## src/rtl/pc_sequencer.sv

```systemverilog
// -----------------------------------------------------------------------------
// pc_sequencer
//   Next-PC and call-stack unit ahead of fetch/decode. Each cycle it inspects
//   the instruction word at instrmem[pc] and produces the next fetch address.
//   It resolves jump / call / ret (and the OPaddr word that follows a control
//   word), and stalls fetch on jumpf until the PE reports the condition.
//
//   Optional feature macro: PCSEQ_STACK_ERR_EN
//     defined   : err is set on stack overflow, ret underflow or a malformed
//                 OPaddr word. Once err=1 all state freezes (like halt) and
//                 stall=1 until reset.
//     undefined : err stays 0. Overflow silently drops the oldest entry,
//                 an underflowing ret and a malformed OPaddr word fall
//                 through to pc+1.
//
// Ports
//   clk         in   1        rising-edge clock
//   reset       in   1        asynchronous active-low reset
//   halt        in   1        1 = hold every register
//   ir          in   WIDTH    instruction word at instrmem[pc]
//   cond_valid  in   1        jumpf condition valid (only looked at in WAIT)
//   cond_zero   in   1        jumpf operand was zero -> branch taken
//   pc          out  WIDTH    fetch address
//   stall       out  1        fetch must issue OPnop this cycle
//   depth       out  DEPTH_W  entries on the call stack
//   err         out  1        sticky error flag
// -----------------------------------------------------------------------------
module pc_sequencer #(
    parameter int unsigned WIDTH       = 16,
    parameter int unsigned STACK_DEPTH = 4,
    parameter int unsigned DEPTH_W     = 3
) (
    input  logic               clk,
    input  logic               reset,
    input  logic               halt,
    input  logic [WIDTH-1:0]   ir,
    input  logic               cond_valid,
    input  logic               cond_zero,
    output logic [WIDTH-1:0]   pc,
    output logic               stall,
    output logic [DEPTH_W-1:0] depth,
    output logic               err
);

`ifdef PCSEQ_STACK_ERR_EN
    localparam logic ERR_EN_C = 1'b1;
`else
    localparam logic ERR_EN_C = 1'b0;
`endif

    localparam int unsigned IDX_W = DEPTH_W - 1;

    localparam logic [WIDTH-1:0]   PC_ONE_C     = WIDTH'(1'b1);
    localparam logic [WIDTH-1:0]   PC_TWO_C     = WIDTH'(2'd2);
    localparam logic [DEPTH_W-1:0] DEPTH_ONE_C  = DEPTH_W'(1'b1);
    localparam logic [DEPTH_W-1:0] DEPTH_FULL_C = DEPTH_W'(STACK_DEPTH);
    localparam logic [IDX_W-1:0]   IDX_ONE_C    = IDX_W'(1'b1);

    typedef enum logic [1:0] {
        ST_RUN  = 2'd0,
        ST_ADDR = 2'd1,
        ST_WAIT = 2'd2
    } state_t;

    typedef enum logic [1:0] {
        K_NONE  = 2'd0,
        K_JUMP  = 2'd1,
        K_CALL  = 2'd2,
        K_JUMPF = 2'd3
    } kind_t;

    state_t             state_r;
    state_t             state_nx_s;
    kind_t              kind_r;
    kind_t              kind_nx_s;
    logic [7:0]         lo_r;
    logic [7:0]         lo_nx_s;
    logic [7:0]         hi_r;
    logic [7:0]         hi_nx_s;
    logic [WIDTH-1:0]   pc_nx_s;
    logic               push_s;
    logic               pop_s;
    logic               err_set_s;
    logic               hold_s;
    logic [WIDTH-1:0]   stack_r [STACK_DEPTH];

    logic [3:0]         op_s;
    logic               is_ret_s;
    logic               is_addr_s;
    logic               full_s;
    logic               empty_s;
    logic [IDX_W-1:0]   top_idx_s;
    logic [WIDTH-1:0]   top_s;
    logic [WIDTH-1:0]   push_val_s;
    logic [WIDTH-1:0]   target_s;
    logic               unused_ir_s;

    assign op_s        = ir[15:12];
    assign is_ret_s    = (op_s == 4'h0) && (ir[3:0] == 4'h1);
    assign is_addr_s   = (op_s == 4'hF);
    assign unused_ir_s = ^ir[11:8];

    assign full_s      = (depth == DEPTH_FULL_C);
    assign empty_s     = (depth == {DEPTH_W{1'b0}});
    assign top_idx_s   = depth[IDX_W-1:0] - IDX_ONE_C;
    assign top_s       = stack_r[top_idx_s];
    // pc points at the OPaddr word when a call is resolved; the call word is one before.
    assign push_val_s  = pc - PC_ONE_C;
    // In WAIT the high byte comes from the latched OPaddr word so ir may change freely.
    assign target_s    = (state_r == ST_WAIT) ? WIDTH'({hi_r, lo_r}) : WIDTH'({ir[7:0], lo_r});

    // A raised err freezes the sequencer exactly like halt.
    assign hold_s      = halt | err;
    assign stall       = (state_r == ST_WAIT) | err;

    // Next-state, next-pc and stack control decode.
    always_comb begin
        state_nx_s = state_r;
        kind_nx_s  = kind_r;
        lo_nx_s    = lo_r;
        hi_nx_s    = hi_r;
        pc_nx_s    = pc;
        push_s     = 1'b0;
        pop_s      = 1'b0;
        err_set_s  = 1'b0;
        case (state_r)
            ST_RUN: begin
                if (is_ret_s) begin
                    if (!empty_s) begin
                        pc_nx_s = top_s + PC_TWO_C;
                        pop_s   = 1'b1;
                    end else begin
                        pc_nx_s   = pc + PC_ONE_C;
                        err_set_s = 1'b1;
                    end
                end else if ((op_s == 4'hC) || (op_s == 4'hD) || (op_s == 4'hE)) begin
                    lo_nx_s    = ir[7:0];
                    pc_nx_s    = pc + PC_ONE_C;
                    state_nx_s = ST_ADDR;
                    case (op_s)
                        4'hC:    kind_nx_s = K_CALL;
                        4'hD:    kind_nx_s = K_JUMP;
                        default: kind_nx_s = K_JUMPF;
                    endcase
                end else begin
                    pc_nx_s = pc + PC_ONE_C;
                end
            end
            ST_ADDR: begin
                if (!is_addr_s) begin
                    // Malformed address word: drop the control word and move on.
                    err_set_s  = 1'b1;
                    pc_nx_s    = pc + PC_ONE_C;
                    state_nx_s = ST_RUN;
                end else begin
                    case (kind_r)
                        K_JUMP: begin
                            pc_nx_s    = target_s;
                            state_nx_s = ST_RUN;
                        end
                        K_CALL: begin
                            push_s     = 1'b1;
                            err_set_s  = full_s;
                            pc_nx_s    = target_s;
                            state_nx_s = ST_RUN;
                        end
                        K_JUMPF: begin
                            hi_nx_s    = ir[7:0];
                            state_nx_s = ST_WAIT;
                        end
                        default: begin
                            pc_nx_s    = pc + PC_ONE_C;
                            state_nx_s = ST_RUN;
                        end
                    endcase
                end
            end
            ST_WAIT: begin
                if (cond_valid) begin
                    pc_nx_s    = cond_zero ? target_s : (pc + PC_ONE_C);
                    state_nx_s = ST_RUN;
                end else begin
                    pc_nx_s = pc;
                end
            end
            default: begin
                state_nx_s = ST_RUN;
            end
        endcase
    end

    // Control registers: pc, FSM state, pending control word, depth and err.
    always_ff @(posedge clk or negedge reset) begin
        if (!reset) begin
            state_r <= ST_RUN;
            kind_r  <= K_NONE;
            lo_r    <= 8'h00;
            hi_r    <= 8'h00;
            pc      <= {WIDTH{1'b0}};
            depth   <= {DEPTH_W{1'b0}};
            err     <= 1'b0;
        end else if (!hold_s) begin
            state_r <= state_nx_s;
            kind_r  <= kind_nx_s;
            lo_r    <= lo_nx_s;
            hi_r    <= hi_nx_s;
            pc      <= pc_nx_s;
            if (push_s && !full_s) begin
                depth <= depth + DEPTH_ONE_C;
            end else if (pop_s) begin
                depth <= depth - DEPTH_ONE_C;
            end
            err     <= err | (ERR_EN_C & err_set_s);
        end
    end

    // Call stack storage; a push into a full stack shifts out the oldest entry.
    always_ff @(posedge clk or negedge reset) begin
        if (!reset) begin
            for (int i = 0; i < STACK_DEPTH; i++) begin
                stack_r[i] <= {WIDTH{1'b0}};
            end
        end else if (!hold_s && push_s) begin
            if (full_s) begin
                for (int i = 0; i < STACK_DEPTH - 1; i++) begin
                    stack_r[i] <= stack_r[i + 1];
                end
                stack_r[STACK_DEPTH - 1] <= push_val_s;
            end else begin
                stack_r[depth[IDX_W-1:0]] <= push_val_s;
            end
        end
    end

endmodule

```

## config.mk

```make
export PLATFORM = ihp-sg13g2
export DESIGN_NAME = pc_sequencer
export DESIGN_NICKNAME = d
export VERILOG_FILES = /design/src/rtl/pc_sequencer.sv
export SDC_FILE = /design/constraint.sdc
export NUM_CORES = 1
export LEC_CHECK = 0
export BUFFER_PORTS_ARGS = -buffer_cell sg13g2_buf_2
export CAP_MARGIN = 20
export CORE_MARGIN = 25
export CORE_UTILIZATION = 30
export CTS_CLUSTER_SIZE = 4
export DETAILED_ROUTE_END_ITERATION = 12
export RECOVER_POWER = 25
export SLEW_MARGIN = 0
export SYNTH_ARGS = -nofsm -noshare
export SYNTH_HDL_FRONTEND = slang
export SYNTH_SLANG_ARGS = --single-unit
```

## constraint.sdc

```tcl
create_clock -name clk -period 1.8 [get_ports clk]
set_clock_uncertainty 0.05 [all_clocks]
set_input_delay 0.36 -clock clk [delete_from_list [all_inputs] [get_ports clk]]
set_output_delay 0.36 -clock clk [all_outputs]
set_load 0.05 [all_outputs]
```

==> results of run 1 <==
-- final cells by class --
type,instances,area share (%)
clock buffers,17,6.07
clock inverters,9,0.397
inverters,15,0.661
multi-input cells,460,42.4
flip-flops and latches,103,40.8
tie cells,1,0.0587
repair buffers,141,9.53
-- flip-flops by register name, indices dropped and copies added (netlist names) --
register	cells
lo_r	8
pc	16
kind_r	2
state_r	2
stack_r	64
hi_r	8
depth	3
-- cell usage after synthesis, types with 13 or more instances --
library cell / number
o21ai_1: 103
nor2_1: 22
mux2_1: 29
buf_1: 24
buf_2: 14
a22oi_1: 58
and2_1: 13
xnor2_1: 24
nand3_1: 13
a21oi_1: 15
nand2_1: 68
nand2b_1: 13
inv_1: 15
dfrbpq_1: 103
buf_8: 13
mux4_1: 16
-- power breakdown --
group,switching [mW],total (mW),internal (mW)
combinational,0.713,1.12,0.402
clock,0.686,2.03,1.35
sequential,0.0867,3.36,3.27
total,1.49,6.51,5.02
-- stage by stage --
| stage | instance area (sq um) | worst slack [ps] |
|---|---|---|
| 2_1_floorplan | 11100 | 218 |
| 3_3_place_gp | 11600 | 53.2 |
| 3_5_place_dp | 11600 | 60.9 |
| 4_1_cts | 12400 | 170 |
| 5_1_grt | 12400 | 26.6 |
| 6_report | 12400 | 175 |
-- critical path, delay by kind of cell, from the launching register on --
kind	cells	cell delay, ps
AO/OA/AOI/OAI	1	90
XOR/XNOR	1	90
buffers and inverters	2	330
flip-flops	1	280
multiplexers	1	160
AND/OR/NAND/NOR	3	500
-- worst min path at each step --
stage	depth (start not counted)	start	slack, ps	to
detailed placement	2	stack_r[49]$_DFFE_PN0P_	230	stack_r[49]$_DFFE_PN0P_
global placement	2	stack_r[56]$_DFFE_PN0P_	220	stack_r[56]$_DFFE_PN0P_
CTS	2	ir[12]	180	kind_r[1]$_DFFE_PN0P_
floorplan	2	stack_r[50]$_DFFE_PN0P_	210	stack_r[50]$_DFFE_PN0P_
finish	2	ir[12]	190	kind_r[1]$_DFFE_PN0P_
global route	2	ir[12]	140	kind_r[1]$_DFFE_PN0P_
-- layer usage --
layer	up-vias	GRT usage, %
Metal1	2602	-
Metal3	143	8.89
Metal4	4	0.0892
Metal2	2409	12.7
Metal5	-	0
-- cell families (layout without fill, tap and decap cells) --
family	Yosys count	in the layout	share of synthesized area [%]
AND/OR/NAND/NOR	196	196	16.0
AO/OA/AOI/OAI	184	184	16.3
flip-flops	103	103	45.5
buffers and inverters	74	182	7.26
multiplexers	46	46	10.4
XOR/XNOR	34	34	4.45
other	1	1	0.0654
==> flow_summary.yaml, run 1 <==
timing:
  fmax_mhz: 616
  final_hold_viol_count: 0
  finalSetupViolCount: 0
  max_slew_margin_pct: 83.0
  tns_ps: 0
  rsz0062_at_grt: "no"
  fin_crit_sh_pct: 90.3
  hold_ws_ps: 186
  drv_fanout: 1
  slew_viol_final: 0
  worstMarginPinSlew_ps: 427
  period_minus_slack_ps: 1620
clock_network:
  insertion_delay_ps: 310
  cts_tree: "done"
  cts_root_buf: "buf_8"
  cts.sinks: 103
  cts_buffers: 17
  path_clk_slew_ps: 30
  cts_setup_buffers: 0
  cts.path.max_buffers: 2
  postCtsHoldBufs: 0
  htree_levels: 4
  cts_resized: 0
cells_and_area:
  post-route-util_pct: 34.1
  area_growth_pct: 11.3
  antennaDiodeCount: 0
  final_cell_mix: "o21ai_1, dfrbpq_1, buf_1"
  fin_nets: 760
  regArea_sq_mm: 0.00505
  n_fill_cell: 2316
  drive_gt1_share_pct: 10.7
  fin_cells: 746
  multiInputGateArea_sq_mm: 0.00524
logic_synthesis:
  ys.flop_type: "dfrbpq_1"
  synth_area_sq_mm: 0.0111
  synth_top_area_share_pct: 45.5
  ys_ff_latch: 103
  synth_area_leaders: "dfrbpq_1, o21ai_1, a22oi_1"
  syn_inst: 638
  synth_area_leader_cell: "dfrbpq_1"
  yosysUniqueCellTypes: 36
  seq_area_frac_synth_pct: 45.5
  syn_avg_cell_area_sq_um: 17.4
  synth_fp_nets: 659
  yosys_warnings: 1
detailed_routing:
  drtIter0Drc: 332
  postRouteAntennaNets: 0
  drt_pass1_iterations: 4
  wl_metal4_um: 948
  wl_metal2_mm: 11.6
  viasPerCell: 6.91
  num_vias: 5158
  dr_wl_metal3_mm: 10.9
  drc_errors: 0
  highest-signal-layer: "Metal5"
  wl_mm: 23.5
  routedWlPerCell_um: 31.5
status:
  violations: "max-fanout violations"
  status: "finished with violations"
worst_setup_path:
  end_kind: "flop"
  worstPathCellList: "buf_4 > buf_2 > mux4_1 > nand4_1 > nor2_2 > and4_1 > xnor2_1 > o21ai_1"
  reg2reg_to: "pc[12]$_DFFE_PN0P_"
  start_kind: "flop"
  worstSetupPathType: "flop to flop"
  worst_r2r_startpoint: "depth[1]$_DFFE_PN0P_"
  cp_data_arrival_time_ps: 1750
  slowest_delay_ps: 280
  crit_start: "depth[1]$_DFFE_PN0P_"
  worstRegToRegCells: 8
  worst_path_max_delay_cell: "dfrbpq_1"
  r2r_setup_slack_ps: 180
  crit_path_end: "pc[12]$_DFFE_PN0P_"
  crit_fanout: 8
  required_ps: 1920
pwr:
  ir_worst_vdd_mv: 6.79
  power_mw: 6.51
  power.leakage_nw: 1550
  p_per_area_mw_per_mm2: 527
run:
  max_cap_viol_count: 0
floorplanning:
  io_pins: 42
  start_util_pct: 30.7
  coreArea_sq_mm: 0.0362
  dieArea_sq_mm: 0.0587
  dieWidth_um: 242
  n_tap_cell: 0
  rows: 50
  die_height_um: 242
placement:
  dp_hpwl_mm: 18.2
  gp_congestion: 0.503
  dp_cells: 720
  port_buffers: 36
global_route:
  grt_overflow_total: 0
  antenna_found_initial: 0
  track_usage_pct: 5.32
  grt_start_max_net_pins: 17
  grt_pass1_wl_mm: 35.5
  grt_pass1_vias: 5174
hold_path:
  hp-class: "input pin to flop"
Power figures use the tool's default switching activity.
==> run 2, diff against run 1 <==
--- a/config.mk
+++ b/config.mk
@@ -11,6 +11,7 @@
 export CORE_UTILIZATION = 30
 export CTS_CLUSTER_SIZE = 4
 export DETAILED_ROUTE_END_ITERATION = 12
+export MAX_ROUTING_LAYER = Metal4
 export RECOVER_POWER = 25
 export SLEW_MARGIN = 0
 export SYNTH_ARGS = -nofsm -noshare
==> run 2 against run 1 <==
Against the previous run:
- the flow still finishes with violations (max-fanout violations)
- routed wire length down 0.46%
- non-clock buffer count stayed put
- design area unchanged
- largest power group unchanged
- combinational power barely moved
- fmax grew 0.19%
- power about the same
- final cell count unchanged
- setup slack gained 3.1 ps
- critical path depth stayed put
- first-iteration DRC count up 3.0%
==> flow_summary.yaml, run 2 (synthesis results as in run 1) <==
status:
  status: "finished with violations"
  violations: "max-fanout violations"
clock_network:
  cts_resized: 0
  cts_tree: "done"
  cts_buffers: 17
  postCtsHoldBufs: 0
  cts_root_buf: "buf_8"
  htree_levels: 4
  path_clk_slew_ps: 30
  cts_setup_buffers: 0
  insertion_delay_ps: 310
  cts.path.max_buffers: 2
  cts.sinks: 103
timing:
  drv_fanout: 1
  fin_ws_ps: 178
  final_hold_viol_count: 0
  fin_crit_sh_pct: 90.1
  tns_ps: 0
  rsz0062_at_grt: "no"
  finalSetupViolCount: 0
  slew_viol_final: 0
  fmax_mhz: 617
  max_slew_margin_pct: 83.4
  period_minus_slack_ps: 1620
  worstMarginPinSlew_ps: 417
detailed_routing:
  drtIter0Drc: 342
  routedWlPerCell_um: 31.3
  viasPerCell: 6.92
  drc_errors: 0
  postRouteAntennaNets: 0
  wl_mm: 23.4
  drt_pass1_iterations: 4
  num_vias: 5160
worst_setup_path:
  worst_path_max_delay_cell: "dfrbpq_1"
  start_kind: "flop"
  slowest_delay_ps: 270
  worst-path-buf-inv: 2
  worstPathCellList: "buf_4 > buf_2 > mux4_1 > nand4_1 > nor3_2 > nand3_1 > xor2_1 > o21ai_1"
  required_ps: 1930
  end_kind: "flop"
  critPathTopFamily: "simple AND/OR/NAND/NOR gates"
  crit_fanout: 8
  worstSetupPathType: "flop to flop"
  cp_data_arrival_time_ps: 1750
global_route:
  grt_start_max_net_pins: 17
  grt_overflow_total: 0
  antenna_found_initial: 0
  grt_pass1_vias: 5188
  track_usage_pct: 7.38
  grt_pass1_wl_mm: 35.6
floorplanning:
  io_pins: 42
  dieWidth_um: 242
  start_util_pct: 30.7
  die_height_um: 242
  n_tap_cell: 0
  coreArea_sq_mm: 0.0362
  dieArea_sq_mm: 0.0587
  rows: 50
pwr:
  p_per_area_mw_per_mm2: 527
  power_mw: 6.51
  power.leakage_nw: 1550
  ir_worst_vdd_mv: 6.82
placement:
  gp_congestion: 0.622
  port_buffers: 36
  preCtsSetupSlack_ps: 60.9
  dp_hpwl_mm: 18.2
hold_path:
  hp-class: "input pin to flop"
cells_and_area:
  drive_gt1_share_pct: 10.7
  area_growth_pct: 11.3
  fin_nets: 760
  regMostFlops: "stack_r"
  largest_registers: "stack_r (64), pc (16)"
  final_cell_mix: "o21ai_1, dfrbpq_1, buf_1"
  largest_reg_flops: 64
  antennaDiodeCount: 0
  n_fill_cell: 2316
run:
  max_cap_viol_count: 0
## run 2: cell counts in the layout (fill, tap and decap cells not counted)
Identical to the previous run, type by type.
## run 2: report_power, final
group          total, mW  internal [mW]  switching [mW]
clock network       2.04           1.35           0.690
logic               1.11          0.402           0.711
registers           3.36           3.27          0.0879
## run 2: area by class of cell
| type | instances | area, sq um | share of cell area (%) |
|---|---|---|---|
| multi-input combinational | 460 | 5240 | 42.4 |
| sequential | 103 | 5050 | 40.8 |
| timing repair buffer | 141 | 1180 | 9.53 |
| clock buffer | 17 | 749 | 6.07 |
| inverter | 15 | 81.6 | 0.661 |
| clock inverter | 9 | 49.0 | 0.397 |
| tie | 1 | 7.26 | 0.0587 |
## run 2: routing by layer
layer | global-route usage, % | up-vias | wire [um]
Metal2 | 12.7 | 2439 | 11900
Metal5 | - | - | 0
Metal1 | - | 2601 | -
Metal3 | 8.91 | 120 | 10900
Metal4 | 0.0892 | 0 | 565
## run 2: final timing paths
path                                          from                       to  slack [ps]  depth (start not counted)
setup / recovery              depth[1]$_DFFE_PN0P_       pc[15]$_DFFE_PN0P_         180                          8
setup reg to reg              depth[1]$_DFFE_PN0P_       pc[15]$_DFFE_PN0P_         180                          8
hold reg to reg            stack_r[60]$_DFFE_PN0P_  stack_r[60]$_DFFE_PN0P_         240                          2
min in group asynchronous                    reset  stack_r[58]$_DFFE_PN0P_         300                          1
max in group asynchronous                    reset        pc[8]$_DFFE_PN0P_         840                          3
hold / removal                              ir[12]    kind_r[1]$_DFFE_PN0P_         180                          2
## run 2: stage by stage
step           util, %  instance area, sq um  instances  hold slack, ps
6_report          34.1                 12400        746             184
5_1_grt           34.1                 12400        746             145
4_1_cts           34.2                 12400        746             176
3_5_place_dp      32.0                 11600        720             230
3_3_place_gp      32.0                 11600        720             223
2_1_floorplan        -                 11100        638             212
